--- src/rtl/xaui_lane_sync_ctrl.sv ---
// xaui_lane_sync_ctrl
//   Per-lane code-group synchronisation controller for the XAUI receive path.
//   Each lane runs an independent sync state machine fed by the comma aligner and
//   8b10b decoder qualifiers. The controller decides when the lane is synchronised,
//   tells the aligner when it may realign on commas, and counts loss-of-sync events.
//
// Ports
//   xaui_recclk   in   parallel code-group clock, all logic on the rising edge
//   reset         in   synchronous, active-high
//   signal_detect in   per-lane receiver signal present; 0 forces the lane out of sync
//   cg_valid      in   per-lane strobe: a code-group is presented this cycle
//   cg_comma      in   presented code-group is a comma
//   cg_invalid    in   presented code-group is a code violation or disparity error
//   cnt_clear     in   clears all loss-of-sync counters
//   sync_status   out  1 = lane synchronised
//   enable_cdet   out  1 = aligner may realign on the next comma
//   all_sync      out  AND of all lane sync flags
//   los_count     out  lane i saturating loss-of-sync count at [i*CNT_W +: CNT_W]
//   dbg_state     out  lane i state encoding at [i*3 +: 3] for checkers
//
// Handshake: there is no backpressure. cg_valid qualifies cg_comma/cg_invalid for
// exactly the cycle it is high; a lane only advances on those cycles, except that a
// low signal_detect drops the lane to LOSS_OF_SYNC on any edge.

module xaui_lane_sync_ctrl #(
  parameter int NUM_LANES    = 4,
  parameter int COMMA_NEEDED = 4,
  parameter int GOOD_CGS     = 4,
  parameter int CNT_W        = 8
) (
  input  logic                         xaui_recclk,
  input  logic                         reset,
  input  logic [NUM_LANES-1:0]         signal_detect,
  input  logic [NUM_LANES-1:0]         cg_valid,
  input  logic [NUM_LANES-1:0]         cg_comma,
  input  logic [NUM_LANES-1:0]         cg_invalid,
  input  logic                         cnt_clear,
  output logic [NUM_LANES-1:0]         sync_status,
  output logic [NUM_LANES-1:0]         enable_cdet,
  output logic                         all_sync,
  output logic [NUM_LANES*CNT_W-1:0]   los_count,
  output logic [NUM_LANES*3-1:0]       dbg_state
);

  typedef enum logic [2:0] {
    ST_LOS  = 3'd0,
    ST_CDET = 3'd1,
    ST_ACQ1 = 3'd2,
    ST_ACQ2 = 3'd3,
    ST_ACQ3 = 3'd4,
    ST_ACQ4 = 3'd5
  } lane_state_t;

  // Terminal counter values: the edge that samples the last needed comma / good
  // code-group sees the counter one below the target.
  localparam logic [2:0] COMMA_LAST = 3'(COMMA_NEEDED - 1);
  localparam logic [3:0] GOOD_LAST  = 4'(GOOD_CGS - 1);

  logic [NUM_LANES-1:0] sync_d;
  logic [NUM_LANES-1:0] cdet_d;

  for (genvar i = 0; i < NUM_LANES; i++) begin : g_lane
    lane_state_t      state_q, state_d;
    logic [2:0]       comma_cnt_q, comma_cnt_d;
    logic [3:0]       good_cnt_q, good_cnt_d;
    logic [CNT_W-1:0] los_cnt_q;
    logic             is_bad, is_comma, is_good, loss_evt;

    // cg_invalid wins over cg_comma, and nothing counts unless cg_valid is high.
    always_comb begin
      is_bad      = cg_valid[i] & cg_invalid[i];
      is_comma    = cg_valid[i] & cg_comma[i] & ~cg_invalid[i];
      is_good     = cg_valid[i] & ~cg_invalid[i];
      state_d     = state_q;
      comma_cnt_d = comma_cnt_q;
      good_cnt_d  = good_cnt_q;

      if (!signal_detect[i]) begin
        state_d     = ST_LOS;
        comma_cnt_d = 3'd0;
        good_cnt_d  = 4'd0;
      end else begin
        case (state_q)
          ST_LOS: begin
            if (is_comma) begin
              state_d     = ST_CDET;
              comma_cnt_d = 3'd1;
            end
          end
          ST_CDET: begin
            if (is_bad) begin
              state_d     = ST_LOS;
              comma_cnt_d = 3'd0;
            end else if (is_comma) begin
              if (comma_cnt_q == COMMA_LAST) begin
                state_d     = ST_ACQ1;
                comma_cnt_d = 3'd0;
                good_cnt_d  = 4'd0;
              end else begin
                comma_cnt_d = comma_cnt_q + 3'd1;
              end
            end
          end
          ST_ACQ1: begin
            if (is_bad) begin
              state_d    = ST_ACQ2;
              good_cnt_d = 4'd0;
            end
          end
          ST_ACQ2, ST_ACQ3, ST_ACQ4: begin
            if (is_bad) begin
              good_cnt_d = 4'd0;
              case (state_q)
                ST_ACQ2: state_d = ST_ACQ3;
                ST_ACQ3: state_d = ST_ACQ4;
                default: state_d = ST_LOS;
              endcase
            end else if (is_good) begin
              if (good_cnt_q == GOOD_LAST) begin
                good_cnt_d = 4'd0;
                case (state_q)
                  ST_ACQ2: state_d = ST_ACQ1;
                  ST_ACQ3: state_d = ST_ACQ2;
                  default: state_d = ST_ACQ3;
                endcase
              end else begin
                good_cnt_d = good_cnt_q + 4'd1;
              end
            end
          end
          default: begin
            state_d     = ST_LOS;
            comma_cnt_d = 3'd0;
            good_cnt_d  = 4'd0;
          end
        endcase
      end

      loss_evt = (state_q != ST_LOS) && (state_d == ST_LOS);
    end

    always_ff @(posedge xaui_recclk) begin
      if (reset) begin
        state_q     <= ST_LOS;
        comma_cnt_q <= 3'd0;
        good_cnt_q  <= 4'd0;
        los_cnt_q   <= '0;
      end else begin
        state_q     <= state_d;
        comma_cnt_q <= comma_cnt_d;
        good_cnt_q  <= good_cnt_d;
        if (cnt_clear) begin
          los_cnt_q <= '0;
        end else if (loss_evt && (los_cnt_q != {CNT_W{1'b1}})) begin
          los_cnt_q <= los_cnt_q + 1'b1;
        end
      end
    end

    assign sync_d[i] = (state_d == ST_ACQ1) || (state_d == ST_ACQ2) ||
                       (state_d == ST_ACQ3) || (state_d == ST_ACQ4);
    assign cdet_d[i] = (state_d == ST_LOS);
    assign los_count[i*CNT_W +: CNT_W] = los_cnt_q;
    assign dbg_state[i*3 +: 3]         = state_q;
  end

  // Flags are registered from the next state so they line up with the state
  // register and come straight off flops.
  always_ff @(posedge xaui_recclk) begin
    if (reset) begin
      sync_status <= '0;
      enable_cdet <= '1;
      all_sync    <= 1'b0;
    end else begin
      sync_status <= sync_d;
      enable_cdet <= cdet_d;
      all_sync    <= &sync_d;
    end
  end

endmodule

--- config.mk ---
export PLATFORM = ihp-sg13g2
export DESIGN_NAME = xaui_lane_sync_ctrl
export DESIGN_NICKNAME = d
export VERILOG_FILES = /design/src/rtl/xaui_lane_sync_ctrl.sv
export SDC_FILE = /design/constraint.sdc
export NUM_CORES = 1
export LEC_CHECK = 0
export ABC_AREA = 1
export BUFFER_PORTS_ARGS = -buffer_cell sg13g2_buf_1
export CELL_PAD_IN_SITES_DETAIL_PLACEMENT = 1
export CELL_PAD_IN_SITES_GLOBAL_PLACEMENT = 2
export CORE_AREA = 20 20 171 174
export CTS_BUF_LIST = sg13g2_buf_8
export DETAILED_ROUTE_END_ITERATION = 16
export DIE_AREA = 0 0 191 194
export PLACE_DENSITY = 0.85
export SYNTH_ARGS = -nofsm -noshare
export SYNTH_HDL_FRONTEND = slang
export SYNTH_SLANG_ARGS = --single-unit
export TNS_END_PERCENT = 50
--- constraint.sdc ---
create_clock -name xaui_recclk -period 2.1 [get_ports xaui_recclk]
set_input_delay 0.105 -clock xaui_recclk [delete_from_list [all_inputs] [get_ports xaui_recclk]]
set_output_delay 0.105 -clock xaui_recclk [all_outputs]
set_load 0.02 [all_outputs]
--- ihp-sg13g2_excerpts/config.mk ---
# From ihp-sg13g2/config.mk (excerpt)
# The design's config.mk overrides what is set with ?=.
export DONT_USE_CELLS += \
sg13g2_lgcp_1 \
sg13g2_sighold \
sg13g2_slgcp_1 \
sg13g2_dfrbp_2
export MIN_ROUTING_LAYER    ?= Metal2
export MAX_ROUTING_LAYER    ?= Metal5
--- ihp-sg13g2_excerpts/tech.lef ---
# From ihp-sg13g2/lef/sg13g2_tech.lef (excerpt)
LAYER Metal1
  TYPE ROUTING ;
  DIRECTION HORIZONTAL ;
  PITCH 0.42 ;
  WIDTH 0.16 ;
END Metal1
LAYER Metal2
  TYPE ROUTING ;
  DIRECTION VERTICAL ;
  PITCH 0.48 ;
  WIDTH 0.20 ;
END Metal2
LAYER Metal3
  TYPE ROUTING ;
  DIRECTION HORIZONTAL ;
  PITCH 0.42 ;
  WIDTH 0.20 ;
END Metal3
LAYER Metal4
  TYPE ROUTING ;
  DIRECTION VERTICAL ;
  PITCH 0.48 ;
  WIDTH 0.20 ;
END Metal4
LAYER Metal5
  TYPE ROUTING ;
  DIRECTION HORIZONTAL ;
  PITCH 0.42 ;
  WIDTH 0.20 ;
END Metal5
# From ihp-sg13g2/lef/sg13g2_stdcell.lef (excerpt)
SITE CoreSite
  CLASS CORE ;
  SIZE 0.48 BY 3.78 ;
END CoreSite
--- ihp-sg13g2_excerpts/setRC.tcl ---
# From ihp-sg13g2/setRC.tcl (excerpt)
# kohm/um and pF/um, for estimates until the routed wires are extracted.
set_layer_rc -layer Metal2 -resistance 2.53519E-03 -capacitance 1.69121E-04
set_layer_rc -layer Metal3 -resistance 1.54329E-03 -capacitance 1.82832E-04
set_layer_rc -layer Metal4 -resistance 6.31424E-04 -capacitance 1.66454E-04
set_layer_rc -layer Metal5 -resistance 6.84051E-04 -capacitance 8.57431E-05
set_wire_rc -signal -resistance 2.07259E-03 -capacitance 1.73072E-04
set_wire_rc -clock -resistance 2.48603E-03 -capacitance 1.44812E-04
--- ihp-sg13g2_excerpts/cells.lib ---
/* An excerpt, not the whole library; the values are those that the flow read. It holds, for a
   selection of cell families, the type with the most instances after synthesis (run 1). It also
   covers part of the worst setup path after layout (run 1). Some of that path's arcs have their
   delay table, in full. Everything else is left out. */
/* ihp-sg13g2/lib/sg13g2_stdcell_typ_1p20V_25C.lib */
library (sg13g2_stdcell_typ_1p20V_25C) {
  delay_model : table_lookup;
  capacitive_load_unit (1,pf);
  leakage_power_unit : "1pW";
  time_unit : "1ns";
  voltage_unit : "1V";
  nom_temperature : 25;
  nom_voltage : 1.2;
  operating_conditions (sg13g2_stdcell_typ_1p20V_25C) {
    process : 1;
    temperature : 25;
    voltage : 1.2;
  }
  lu_table_template (TIMING_DELAY_7x7ds1) {
    variable_1 : input_net_transition;
    variable_2 : total_output_net_capacitance;
  }
  cell (sg13g2_dfrbpq_1) {
    area : 48.9888;
    cell_leakage_power : 510.516;
    pin (Q) {
      direction : "output";
      function : "IQ";
      timing () {
        related_pin : "CLK";
        timing_sense : non_unate;
        timing_type : rising_edge;
        cell_rise (TIMING_DELAY_7x7ds1) {
          index_1 ("0.0186, 0.0966, 0.174, 0.3294, 0.6408, 1.263, 2.5074");
          index_2 ("0.001, 0.0234, 0.039, 0.0648, 0.108, 0.18, 0.3");
          values ( \
            "0.156312, 0.221556, 0.264872, 0.336742, 0.456284, 0.655461, 0.98727", \
            "0.193883, 0.259702, 0.303134, 0.374646, 0.494267, 0.693571, 1.02603", \
            "0.219552, 0.28525, 0.328671, 0.400172, 0.519756, 0.718981, 1.05283", \
            "0.258003, 0.323679, 0.367198, 0.438686, 0.558207, 0.75734, 1.0894", \
            "0.313349, 0.378983, 0.422406, 0.494019, 0.613563, 0.812697, 1.14462", \
            "0.389671, 0.455303, 0.498808, 0.570266, 0.689911, 0.889149, 1.22102", \
            "0.492522, 0.55849, 0.601935, 0.673454, 0.793027, 0.992345, 1.32417" \
          );
        }
      }
    }
    pin (CLK) {
      direction : "input";
      capacitance : 0.00276968;
    }
    pin (D) {
      direction : "input";
      capacitance : 0.00141962;
    }
    pin (RESET_B) {
      direction : "input";
      capacitance : 0.00508666;
    }
    ff (IQ,IQN) {
      clear : "RESET_B'";
      clocked_on : "CLK";
      next_state : "D";
    }
  }
  cell (sg13g2_nand2_1) {
    area : 7.2576;
    cell_leakage_power : 81.2456;
    pin (Y) {
      direction : "output";
      function : "!(A*B)";
      timing () {
        related_pin : "A";
        timing_sense : negative_unate;
        timing_type : combinational;
        cell_fall (TIMING_DELAY_7x7ds1) {
          index_1 ("0.0186, 0.0966, 0.174, 0.3294, 0.6408, 1.263, 2.5074");
          index_2 ("0.001, 0.0234, 0.039, 0.0648, 0.108, 0.18, 0.3");
          values ( \
            "0.0301493, 0.124142, 0.187883, 0.29313, 0.469409, 0.762919, 1.25192", \
            "0.0529312, 0.165599, 0.230177, 0.335584, 0.511926, 0.805905, 1.2946", \
            "0.0657727, 0.201198, 0.27019, 0.377409, 0.55381, 0.84744, 1.33675", \
            "0.083334, 0.257155, 0.338092, 0.455491, 0.636576, 0.930417, 1.41947", \
            "0.108238, 0.339725, 0.442995, 0.58445, 0.789091, 1.09727, 1.58804", \
            "0.142924, 0.458353, 0.594399, 0.778627, 1.03151, 1.38982, 1.91688", \
            "0.191579, 0.617376, 0.80621, 1.05328, 1.38733, 1.84044, 2.47157" \
          );
        }
      }
    }
    pin (A) {
      direction : "input";
      capacitance : 0.00288593;
    }
    pin (B) {
      direction : "input";
      capacitance : 0.00297812;
    }
  }
  cell (sg13g2_nor2_1) {
    area : 7.2576;
    cell_leakage_power : 82.9235;
    pin (Y) {
      direction : "output";
      function : "!(A+B)";
      timing () {
        related_pin : "B";
        timing_sense : negative_unate;
        timing_type : combinational;
        cell_fall (TIMING_DELAY_7x7ds1) {
          index_1 ("0.0186, 0.0966, 0.174, 0.3294, 0.6408, 1.263, 2.5074");
          index_2 ("0.001, 0.0234, 0.039, 0.0648, 0.108, 0.18, 0.3");
          values ( \
            "0.0219387, 0.0737406, 0.108211, 0.165142, 0.260506, 0.419373, 0.68405", \
            "0.0431965, 0.119781, 0.157191, 0.215366, 0.310773, 0.469518, 0.734276", \
            "0.0545436, 0.154157, 0.198188, 0.261703, 0.359724, 0.518755, 0.783124", \
            "0.0688692, 0.205559, 0.262306, 0.339533, 0.449556, 0.615191, 0.880689", \
            "0.0873237, 0.280785, 0.358076, 0.459941, 0.597672, 0.790102, 1.0737", \
            "0.10902, 0.384406, 0.495475, 0.63532, 0.822689, 1.06863, 1.40788", \
            "0.131103, 0.515321, 0.67762, 0.882984, 1.14255, 1.48329, 1.92656" \
          );
        }
      }
    }
    pin (A) {
      direction : "input";
      capacitance : 0.00304068;
    }
    pin (B) {
      direction : "input";
      capacitance : 0.00291906;
    }
  }
}
# After elaboration in Yosys (flattened, before gate mapping)
# Cells that the tools add are included.
# W data, S select, Z words.
word_totals:
  n_memories: 0
  reg_bits: 81
  romBits: 0
  output_inout_bits: 53
  input_bits: 19
  mem_bits_rw: 0
  elab_cells: 293
  latchBits: 0
classes:
  n_eq_ne: 76
  reduce_logical: 54
  n_shift: 0
  add_sub_neg: 12
  n_div: 0
  muxes: 100
  mul: 0
  bitwise: 32
  order_cmp: 0
op_table:
  columns: ["operator", "n"]
  rows:
  - ["$mux W3", 52]
  - ["$mux W4", 28]
  - ["$pmux W4 S4", 4]
  - ["$eq A3 B2 Y1 const B", 20]
  - ["$eq A3 B3 Y1 const B", 16]
  - ["$pmux W3 S2", 8]
  - ["$pmux W3 S4", 4]
  - ["$ne A2 B2 Y1 const B", 20]
  - ["$pmux W3 S3", 4]
  - ["$add A8 B1 Y8 const B", 4]
  - ["$ne A8 B8 Y1 const B", 4]
  - ["$logic_not A3 Y1", 8]
  - ["$ne A3 B3 Y1 const B", 8]
  - ["$reduce_and A6 Y1", 4]
  - ["$add A4 B1 Y4 const B", 4]
  - ["$and A1 B1 Y1", 16]
  - ["$eq A4 B2 Y1 const B", 4]
  - ["$not A1 Y1", 16]
  - ["$reduce_or A4 Y1", 4]
  - ["$add A3 B1 Y3 const B", 4]
  - ["$eq A3 B1 Y1 const B", 4]
  - ["$logic_or A1 B1 Y1", 12]
  - ["$reduce_and A3 Y1", 4]
  - ["$reduce_bool A3 Y1", 4]
  - ["4 further kinds", 18]

# Depth between registers and ports, before layout
# Gate-level depths: netlist (run 1).
logic_depth:
  depth_word: 12
  depth_mapped: 14
  ltp_nobuf: 14

# Worst setup path after synthesis (run 1)
# Ideal clock, no wire load.
synth_path:
  kind: "flip-flop to flip-flop"
  startpoint: "reg g_lane[2].los_cnt_q[0]"
  endpoint: "reg g_lane[2].los_cnt_q[0]"
  path_buffers: 1
  arrival_time_ps: 1185
  required_time_ps: 1981
  setup_slack_ps: 795
  stages_incl_launch_ff: 12
  path_cell_list: "dfrbpq_1 nand2_1 nor2b_1 nand2_1 nor2b_2 nand2_1 nor2b_2 a21oi_2 nand3_1 buf_2 nor2b_1 nor2_1"
synth_via:
  elab_chain_len: 2
  elab_cells_between_ends: 3
  cone_classes: "add/sub: 1; eq/ne: 1; reduce/logical: 1"
synth_rtl:
  columns: ["item", "line_no", "text"]
  rows:
  - ["start: declaration", "66", "logic [CNT_W-1:0] los_cnt_q;"]
  - ["start signal: assignment", "155", "los_cnt_q <= los_cnt_q + 1'b1;"]
  - ["branches (longest 2 deep; another with $add A8 B1 Y8)", null, null]
# Parallel ways; which one is timed is not known.
# A chain may end at the register's enable or synchronous reset.

# Worst setup path after layout (run 1)
layout_path:
  startpoint: "reg g_lane[2].good_cnt_q[0]"
  endpoint: "reg g_lane[2].los_cnt_q[0]"
layout_via:
  elab_chain_len: 9
layout_rtl:
  columns: ["item", "line_no", "text"]
  rows:
  - ["start: declaration", "65", "logic [3:0] good_cnt_q, good_cnt_d;"]
  - ["start signal: assignment", "151", "good_cnt_q <= good_cnt_d;"]
  - ["$eq A4 B2 Y1", "119", "if (good_cnt_q == GOOD_LAST) begin"]
  - ["$mux W3", "119", null]
  - ["$mux W3", "118", "end else if (is_good) begin"]
  - ["$mux W3", "111", "if (is_bad) begin"]
  - ["$pmux W3 S4", "83", "case (state_q)"]
  - ["$mux W3", "78", "if (!signal_detect[i]) begin"]
  - ["$logic_not A3 Y1", "139", "loss_evt = (state_q != ST_LOS) && (state_d == ST_LOS);"]
  - ["$logic_and A1 B1 Y1", "139", null]
  - ["$logic_and A1 B1 Y1", "154", "end else if (loss_evt && (los_cnt_q != {CNT_W{1'b1}})) begin"]
# Every way passes these cells.

# The excerpt's cells in the synthesized netlist (run 1)
synth_cells_by_type:
  columns: ["lib_cell", "n", "area_um2"]
  rows:
  - ["nand2_1", 117, 849.1]
  - ["nor2_1", 98, 711.2]
  - ["dfrbpq_1", 81, 3968.1]
  - ["other types (26)", 369, 3383.8]
  - ["all cells", 665, 8912.3]

# Slew, load and delay along the final worst setup path (run 1)
# With extracted wires. A load is pins plus wire; the timer also models wire resistance, so a delay can differ from the table's value at that load.
layout_launch:
  kind: "flip-flop to flip-flop"
  launch_clk_at_ns: 0.2284
layout_arcs:
  columns: ["lib_cell", "pins", "edges", "input_wire_delay_ns", "input_transition_ns", "fanout", "load_cap_pF", "cell_delay_ns"]
  rows:
  - ["dfrbpq_1", "CLK to Q", "rise to rise", 0.0000, 0.0288, 3, 0.0114, 0.1916]
  - ["nand2_1", "A to Y", "rise to fall", 0.0001, 0.0555, 3, 0.0140, 0.1004]
  - ["nor2b_1", "A to Y", "fall to rise", 0.0002, 0.0932, 3, 0.0170, 0.1607]
  - ["nand2_2", "B to Y", "rise to fall", 0.0003, 0.1612, 4, 0.0182, 0.1165]
  - ["nor2_1", "B to Y", "fall to rise", 0.0002, 0.0866, 2, 0.0102, 0.1144]
  - ["nor2_1", "B to Y", "rise to fall", 0.0001, 0.1077, 1, 0.0040, 0.0555]
  - ["nand2_1", "A to Y", "fall to rise", 0.0000, 0.0359, 2, 0.0071, 0.0461]
  - ["nand2_1", "A to Y", "rise to fall", 0.0000, 0.0481, 1, 0.0058, 0.0605]
  - ["a21oi_1", "A1 to Y", "fall to rise", 0.0001, 0.0516, 4, 0.0160, 0.1476]
  - ["nand3_1", "A to Y", "rise to fall", 0.0002, 0.1568, 7, 0.0345, 0.3117]
  - ["nor2b_1", "B_N to Y", "fall to fall", 0.0002, 0.3040, 1, 0.0050, 0.1476]
  - ["nor2_1", "A to Y", "fall to rise", 0.0001, 0.0406, 1, 0.0022, 0.0560]
layout_path_end:
  arrival_time_ns: 1.7386
  required_time_ns: 2.2109
  setup_slack_ns: 0.4723

==> results of run 1 <==
-- synth_stat cells, types with 7 or more instances --
cell        n
buf_1       7
nand3_1    31
dfrbpq_1   81
a21oi_1    57
inv_1      79
xnor2_1     7
nor2b_2     9
nor2_1     98
nand4_1    20
nand2b_1    8
nand2_2    17
nor3_1     30
a21oi_2     9
nor2_2      9
o21ai_1    19
nand2_1   117
nor2b_1    29
-- logic make-up after synthesis --
kind of cell | after synthesis | synth area share (%)
AO/OA/AOI/OAI | 93 | 10.4
buffers and inverters | 100 | 7.25
other | 1 | 0.0814
XOR/XNOR | 12 | 1.95
AND/OR/NAND/NOR | 378 | 35.8
flip-flops | 81 | 44.5
-- power groups by stage --
stage	logic (W)	clock network [W]	registers [W]
after floorplan	0.0000785	0	0.00211
after global placement	0.000114	0	0.00211
after detailed placement	0.000118	0	0.00211
after CTS	0.000119	0.00110	0.00209
after global routing	0.000138	0.00116	0.00209
final	0.000119	0.00106	0.00209
-- placed cells by master, fill, tap and decap left out, types with 17 or more instances in the layout --
cell type,n
buf_1,81
nor2b_1,29
dfrbpq_1,81
nand3_1,31
nor2_1,98
nand2_2,17
nand4_1,20
a21oi_1,57
nand2_1,117
o21ai_1,19
inv_1,94
buf_8,17
tiehi,81
nor3_1,30
-- stage by stage --
stage | power, W | hold WS (ns) | cell area, µm² | worst slack (ns)
6_report | 0.00327 | 0.102 | 10400 | 0.472
5_1_grt | 0.00339 | 0.0978 | 10400 | 0.272
4_1_cts | 0.00331 | 0.0907 | 10400 | 0.460
3_5_place_dp | 0.00223 | 0.274 | 9900 | 0.479
3_3_place_gp | 0.00222 | 0.268 | 9900 | 0.584
2_1_floorplan | 0.00219 | 0.191 | 9490 | 0.795
-- state kept, by name (all words and copies together) (netlist names) --
signal,cells
g_lane.comma_cnt_q,12
g_lane.los_cnt_q,32
all_sync,1
enable_cdet,4
g_lane.good_cnt_q,16
sync_status,4
g_lane.state_q,12
-- worst reg2reg max path: stages, from the launching register on --
cell      delay [ns]
dfrbpq_1        0.19
nand2_1         0.10
nor2b_1         0.16
nand2_2         0.12
nor2_1          0.11
nor2_1          0.06
nand2_1         0.05
nand2_1         0.06
a21oi_1         0.15
nand3_1         0.31
nor2b_1         0.15
nor2_1          0.06
-- layer usage --
layer / up-vias / part of all wire [%] / global-route usage [%]
Metal5: - / 0 / 0
Metal4: 0 / 1.8 / 0.0620
Metal2: 2022 / 58 / 18.7
Metal3: 70 / 40 / 10.4
Metal1: 2466 / - / -
-- how the worst max path moves through the flow --
stage                                         to                     from
after CTS                 g_lane[2].los_cnt_q[0]  g_lane[2].good_cnt_q[0]
after global routing      g_lane[2].los_cnt_q[0]  g_lane[2].good_cnt_q[0]
after floorplan           g_lane[2].los_cnt_q[0]   g_lane[2].los_cnt_q[0]
after global placement    g_lane[3].los_cnt_q[2]     g_lane[3].state_q[0]
final                     g_lane[2].los_cnt_q[0]  g_lane[2].good_cnt_q[0]
after detailed placement  g_lane[2].los_cnt_q[0]  g_lane[2].good_cnt_q[0]
-- cell type report --
class | instances | area [µm²] | area share, %
Multi-Input combinational cell | 483 | 4290 | 41.3
Inverter | 83 | 463 | 4.46
Clock inverter | 15 | 81.6 | 0.787
Sequential cell | 81 | 3970 | 38.2
Tie cell | 81 | 588 | 5.66
Timing Repair Buffer | 81 | 588 | 5.66
Clock buffer | 17 | 401 | 3.86
==> run metrics, run 1 <==
first-pass GRT wire length about 30000 µm; initial antenna violation count 0; r2r endpoint g_lane[2].los_cnt_q[0]; Worst R2R Setup Slack 0.47 ns; vias in the first global route 4713; root buf cell buf_8; Die Ht 194 µm; top-area cell type share of the netlist area 44.5%; # DRC 0; DIE WIDTH 191 µm; Worst-Skew Late Latency 0.23 ns; failing checks max-fanout violations; DR vias ~4600; Vias/cell 5.42; tap cells 0; Routed Antenna Nets 0; unique cell type count in the Yosys netlist 29; CP delay by family, top simple AND/OR/NAND/NOR gates; post-cts gate resize count 0; RSZ-0062 raised after global routing no; TritonCTS clock tree done; Initial Util about two fifths; sequential share of the synthesized area 44.5%; H-tree lvl count 4; number of clock sinks 81; syn avg cell area 13.4 µm²; num rows 40; Leakage 716 nW; Yosys reg bits 81; WP data required approximately 2.2 ns; P_sw between 0.0005 and 0.0006 W; Stages on worst setup path 11; Die ar. ~37000 µm²; CP Cell Sequence nand2_1 -> nor2b_1 -> nand2_2 -> nor2_1 -> nor2_1 -> nand2_1 -> nand2_1 -> a21oi_1 -> nand3_1 -> nor2b_1 -> nor2_1; Synth-to-Final Area Change 16.5%; critical path startpoint category register; clk buf depth 2; CTS Buf Count 17; Mapped Cells 665; Main synth FF type dfrbpq_1; Metal3 WL 7590 µm; Antenna diodes 0; hold path depth 3; Iter 0 DRT Violations 205; Least-Margin Pin Slew 0.435 ns; leading area contributor after synthesis dfrbpq_1; Max Fclk 0.614 GHz; final std cells w/o fill 841; Final Hold Vio Count 0; CTS clk-pin slew, worst paths ~0.030 ns; total gr overflow 0; endpoints failing setup 0; gpl congestion 0.512; Total GRT Usage 7.02%; part of the cycle the worst path needs a little under 80%; PortBufs 71; Clock Skew 0.00439 ns; Period minus WS final 1.63 ns; clock power share 32.4%; fin. max-slew vios 0; crit end category register; Internal Power 0.00273 W; Max-Cap Viols 0; postcts setup bufs 0; Hold-fix buffers, CTS 0; Gate power share about 3.7%; IO Pins 72; first-pass detailed-route iteration total 4; Detail Placement HPWL 15100 µm; Metal4 routed WL 334 µm; final core occ between 40% and 50%; Worst Hold Endpoint g_lane[3].state_q[1]; CP arrival ~1.7 ns; layout cell share with drive strength beyond 1 between 8 and 9%; Slowest-stage cell, CP nand3_1; WL Metal2 10900 µm; Pwr per Cell Area ~310 nW/µm²; share of power burned in registers between 60 and 70%; drt wl/cell 22.4 µm; largest net degree at the start of global routing 17; Filler cells 1725; Worst Hold Class primary input to register; CP bufs+invs 0; Sw Share 16.5%; core area 22800 µm²; placed cell count 809; YS warnings 1; Nets 847; max-fanout violation count 1; worst relative slew slack 82.7%; FF-to-FF Start g_lane[2].good_cnt_q[0]; R2R cell count 11; Setup TNS 0 ns; CP Class register to register; Worst Hold Launch signal_detect[3]; largest cells by area after synthesis dfrbpq_1 (45%), nand2_1 (9.5%), nor2_1 (8.0%); cell area after synthesis between 8000 and 9000 µm²; total wire length 18800 µm; max incr delay on CP 0.31 ns; Peak VDD IR approximately 18000 µV; CP max FO 7; outcome finished with violations
No activity file was read; power rests on OpenSTA's default activity.
==> inputs of run 2 (changes only) <==
- CORE_AREA: 20 20 171 174 -> 20 20 183 186
- DIE_AREA: 0 0 191 194 -> 0 0 203 206
- PLACE_DENSITY: 0.85 -> 0.77
- clock period: 2.1 -> 1.4 ns (I/O delays scaled with it)
==> run 2 against run 1 <==
- the run still ends with max-fanout violations unresolved
- sequential cell count stayed put
- via count up 4.1%
- wire length up 4.8%
- worst hold slack lost 0.039 ns
- clock skew barely moved
- final cell count is 9.4% higher
- die area grew 13%
- setup slack got worse by 0.44 ns
- sequential power is 50% higher
- critical path depth increased by 1
- largest cell class unchanged
- register-to-register slack lost 0.44 ns
==> run metrics, run 2 (same netlist as run 1, synthesis figures left out) <==
WP data required ~1.5 ns; R2R cell count 12; Worst Hold Endpoint g_lane[1].state_q[0]; final hold slack 0.0628 ns; WL Metal2 11800 µm; commonest non-fill, non-tap cells in the layout buf_1 (148), nand2_1 (101), inv_1 (90); Antenna diodes 0; Iter 0 DRT Violations 186; Pwr per Cell Area 438 nW/µm²; total wire length 19700 µm; clk buf depth 2; Max Fclk 0.732 GHz; Worst-Skew Late Latency 0.23 ns; Internal Power 0.00410 W; TritonCTS clock tree done; Routed Antenna Nets 0; tap cells 0; fin area 11200 µm²; clock power share 32.3%; drt wl/cell about 21 µm; share of power burned in registers between 60% and 70%; Worst R2R Setup Slack ~0.034 ns; Period minus WS final about 1.4 ns; Die ar. 41800 µm²; Die Ht 206 µm; top flop regs g_lane.los_cnt_q: 32 flops, g_lane.good_cnt_q: 16 flops; IO Pins 72; PortBufs 71; total gr overflow 0; Detail Placement HPWL 15700 µm; Leakage 895 nW; Placed Area 10300 µm²; P_sw 0.000818 W; num rows 43; CTS Buf Count 17; Max-Cap Viols 0; Vias/cell 5.16; Initial Util 33.7%; Nets 926; # DRC 0; Largest register FFs 32; final std cells w/o fill slightly above 900; Peak VDD IR 9260 µV; Total GRT Usage 6.24%; Final Hold Vio Count 0; hold path depth 3; core area ~26000 µm²; pre-CTS WS -0.0303 ns; root buf cell buf_8; worst relative slew slack about nine tenths; CP Class register to register; r2r endpoint g_lane[0].los_cnt_q[5]; endpoints failing setup 0; placed cell count about 860; critical path startpoint category register; Worst Hold Class primary input to register; most common cell after layout, fill and taps aside buf_1; Sw Share 16.6%; first-pass GRT wire length 30600 µm; RSZ-0062 raised after global routing yes; crit end category register; H-tree lvl count 4; Synth-to-Final Area Change 26.0%; CP arrival 1.48 ns; Gate power share ~4%; failing checks max-fanout violations; Metal3 WL 7650 µm; Largest Register g_lane.los_cnt_q; max-fanout violation count 1; layout cell share with drive strength beyond 1 15.5%; setup ws final 0.0342 ns; CTS clk-pin slew, worst paths 0.03 ns; Metal4 routed WL about 240 µm; number of clock sinks 81; first-pass detailed-route iteration total 4; initial antenna violation count 0; Worst Hold Launch signal_detect[1]; fin. max-slew vios 0; DIE WIDTH 203 µm; FF-to-FF Start g_lane[0].state_q[2]; Hold-fix buffers, CTS 0; CP startpoint g_lane[0].state_q[2]; outcome finished with violations; Least-Margin Pin Slew 0.271 ns; gpl congestion about 0.50; CP max FO 7; DR vias 4743; largest net degree at the start of global routing 17; Clock Skew 0.00439 ns; vias in the first global route 4974; part of the cycle the worst path needs 97.6%
run 2: cell count changes in the layout (fill, tap and decap cells not counted), moves of 6 or more:
cell,before,now
dfrbpq_1,81,64
nand2_2,17,33
dfrbpq_2,0,17
buf_2,0,7
nand2_1,117,101
nor3_1,30,24
nor2_2,9,18
buf_1,81,148
nor2b_1,29,22
nor3_2,5,11
nor2_1,98,89
nor2b_2,9,16
run 2: metal layers:
metal | part of all wire (%) | global-route usage (%) | vias to the layer above
Metal1 | - | - | 2624
Metal2 | 60 | 16.6 | 2086
Metal3 | 39 | 9.20 | 33
Metal4 | 1.2 | 0.0641 | 0
Metal5 | 0 | 0 | -
run 2: cell type report:
class / instances / area (µm²)
clock inverters: 15 / 81.6
multi-input cells: 483 / 4460
tie cells: 81 / 588
repair buffers: 160 / 1230
inverters: 83 / 470
fillers: 2023 / 15200
clock buffers: 17 / 401
flip-flops and latches: 81 / 4000
run 2: stage by stage:
step | total power (W) | utilization [%] | setup TNS (ns)
after detailed placement | 0.00335 | 38.9 | -0.140
final | 0.00492 | 42.5 | 0
after global routing | 0.00512 | 42.5 | -0.602
after global placement | 0.00335 | 38.9 | -0.0555
after CTS | 0.00497 | 40.8 | -0.00259
after floorplan | 0.00328 | - | 0
run 2: timing repair:
action | CTS | global route
setup buffers | 0 | 31
pin swaps | 1 | 21
gates resized for setup | 2 | 64
setup endpoints to repair | 12 | 40
run 2: how the worst max path moves through the flow:
stage | to
final | g_lane[0].los_cnt_q[5]
after global routing | g_lane[0].los_cnt_q[5]
after floorplan | g_lane[2].los_cnt_q[0]
after global placement | g_lane[2].los_cnt_q[3]
after detailed placement | g_lane[1].los_cnt_q[2]
after CTS | g_lane[0].los_cnt_q[4]
run 2: critical path, cell delays in order, from the launching register on:
cell,delay (ns)
dfrbpq_2,0.21
inv_1,0.06
nor3_2,0.06
buf_1,0.08
nor2_1,0.07
a21oi_1,0.07
nor2b_2,0.10
a21oi_2,0.10
nand3_1,0.19
buf_1,0.13
nor2_1,0.07
nor2_1,0.05
nor2_1,0.06
run 2: power groups by stage:
| stage | Combinational [W] | Clock, W | Sequential, W |
|---|---|---|---|
| floorplan | 0.000118 | 0 | 0.00317 |
| global placement | 0.000186 | 0 | 0.00316 |
| detailed placement | 0.000188 | 0 | 0.00316 |
| CTS | 0.000189 | 0.00165 | 0.00313 |
| global route | 0.000226 | 0.00176 | 0.00313 |
| finish | 0.000198 | 0.00159 | 0.00314 |
==> inputs of run 3 (changes only) <==
- CORE_AREA: 20 20 183 186 -> 20 20 186 189
- CTS_BUF_LIST: sg13g2_buf_8 -> sg13g2_buf_8 sg13g2_buf_16
- DIE_AREA: 0 0 203 206 -> 0 0 206 209
- PLACE_DENSITY: 0.77 -> 0.74
==> run 3 against run 2 <==
- the run still ends with max-fanout violations unresolved
- count of clock-buffer cells in the layout unchanged
- first-iteration DRC count decreased by 18%
- sequential power barely moved
- sequential cell count unchanged
- critical path depth did not move
- critical path type unchanged
- critical endpoint is now g_lane[3].los_cnt_q[1]
- setup slack improved by 0.010 ns
- clock power increased by 61%
- highest routed layer unchanged
==> run metrics, run 3 (same netlist as run 1, synthesis figures left out) <==
H-tree lvl count 4; total gr overflow 0; Peak VDD IR 8380 µV; CP Class register to register; Period minus WS final 1.36 ns; clock power share 43.3%; CP max FO 7; setup ws final 0.0446 ns; drt wl/cell 21.3 µm; max-fanout violation count 1; Sw Share 16.4%; Internal Power 0.00494 W; IO Pins 72; Largest Register g_lane.los_cnt_q; worst relative slew slack about 90%; first-pass detailed-route iteration total 4; part of the cycle the worst path needs 96.8%; Slowest-stage cell, CP dfrbpq_2; Iter 0 DRT Violations between 150 and 200; largest net degree at the start of global routing 17; Least-Margin Pin Slew 0.263 ns; outcome finished with violations; CP Cell Sequence nand2_2 -> nor2_2 -> nand2_2 -> nand2_2 -> nand2_2 -> o21ai_1 -> buf_1 -> inv_2 -> a21oi_2 -> nand4_1 -> nand2_1 -> nor2_1; RSZ-0062 raised after global routing yes; Gate power share 3.5%; total wire length around 20000 µm; endpoints failing setup 0; Clock Skew 0.00566 ns; Nets ~940; num rows 44; Initial Util about a third; first-pass GRT wire length 30700 µm; tap cells 0; failing checks max-fanout violations; most common cell after layout, fill and taps aside buf_1; vias in the first global route between 4000 and 5000; Worst Hold Class primary input to register; PortBufs 71; # DRC 0; critical path startpoint category register; CP bufs+invs 2; CP arrival 1.54 ns; Max-Cap Viols 0; Synth-to-Final Area Change 32.9%; Leakage 943 nW; pre-CTS WS -0.0568 ns; Die ar. 43100 µm²; initial antenna violation count 0; TritonCTS clock tree done; max incr delay on CP approximately 0.19 ns; most used cell, CP nand2_2; clk buf depth 2; P_sw 0.000968 W; layout cell share with drive strength beyond 1 17.3%; Die Ht around 210 µm; Total GRT Usage 6.12%; DR vias 4759; commonest non-fill, non-tap cells in the layout buf_1 (160), nand2_1 (101), inv_1 (90); share of power burned in registers 53.1%; Final Hold Vio Count 0; gpl congestion 0.515; Worst-Skew Late Latency 0.30 ns; core area 27500 µm²; root buf cell buf_8; Vias/cell just over 5; CTS clk-pin slew, worst paths approximately 0.030 ns; Pwr per Cell Area 499 nW/µm²; Max Fclk 0.738 GHz; fin. max-slew vios 0; CP delay by family, top simple AND/OR/NAND/NOR gates; number of clock sinks 81; Routed Antenna Nets 0; Detail Placement HPWL 15600 µm; final std cells w/o fill 938; placed cell count 852; Antenna diodes 0; top flop regs g_lane.los_cnt_q: 32 flops, g_lane.good_cnt_q: 16 flops; CTS Buf Count 17; Largest register FFs 32; crit end category register; WP data required roughly 1.6 ns; DIE WIDTH about 210 µm
run 3: cell type report:
cell class | count | area, µm²
Clock buffer | 17 | 749
Clock inverter | 15 | 81.6
Fill cell | 2048 | 15700
Inverter | 83 | 470
Multi-Input combinational cell | 483 | 4530
Sequential cell | 81 | 4000
Tie cell | 81 | 588
Timing Repair Buffer | 178 | 1430
run 3: worst paths after layout:
check / from / to / slack, ns / cells past startpoint
min reg2reg: g_lane[1].comma_cnt_q[2] / g_lane[1].comma_cnt_q[2] / 0.27 / 1
max reg2reg: g_lane[3].good_cnt_q[0] / g_lane[3].los_cnt_q[1] / 0.04 / 12
max: g_lane[3].good_cnt_q[0] / g_lane[3].los_cnt_q[1] / 0.04 / 12
min: reset / g_lane[3].state_q[1] / 0.04 / 2
run 3: through the flow:
stage / util, % / hold slack [ns] / power, W / area (µm²) / setup TNS (ns)
finish: 43.0 / 0.0437 / 0.00591 / 11800 / 0
global route: 43.0 / 0.0455 / 0.00610 / 11800 / -0.551
CTS: 40.6 / 0.0368 / 0.00595 / 11200 / 0
detailed placement: 37.2 / 0.269 / 0.00335 / 10300 / -0.478
global placement: 37.2 / 0.268 / 0.00335 / 10300 / -0.0472
floorplan: - / 0.156 / 0.00328 / 9490 / 0
run 3: timing repair:
item | CTS | global route
pin swaps | 2 | 28
setup buffers | 3 | 50
endpoints found under the setup margin | 19 | 40
hold endpoints to repair | 1 | 0
gates cloned | 0 | 0
hold buffers | 1 | 0
resized for setup | 10 | 74
run 3: power by group through the flow:
stage	logic, W	clock network, W	registers [W]
4_1_cts	0.000194	0.00262	0.00314
3_3_place_gp	0.000186	0	0.00316
3_5_place_dp	0.000190	0	0.00316
5_1_grt	0.000240	0.00272	0.00314
6_report	0.000209	0.00256	0.00314
2_1_floorplan	0.000118	0	0.00317
run 3: metal layers:
metal	vias to the layer above	track usage (%)	wire, µm
Metal2	2085	15.2	11300
Metal3	16	9.85	8620
Metal4	0	0	63
Metal5	-	0	0
Metal1	2658	-	-
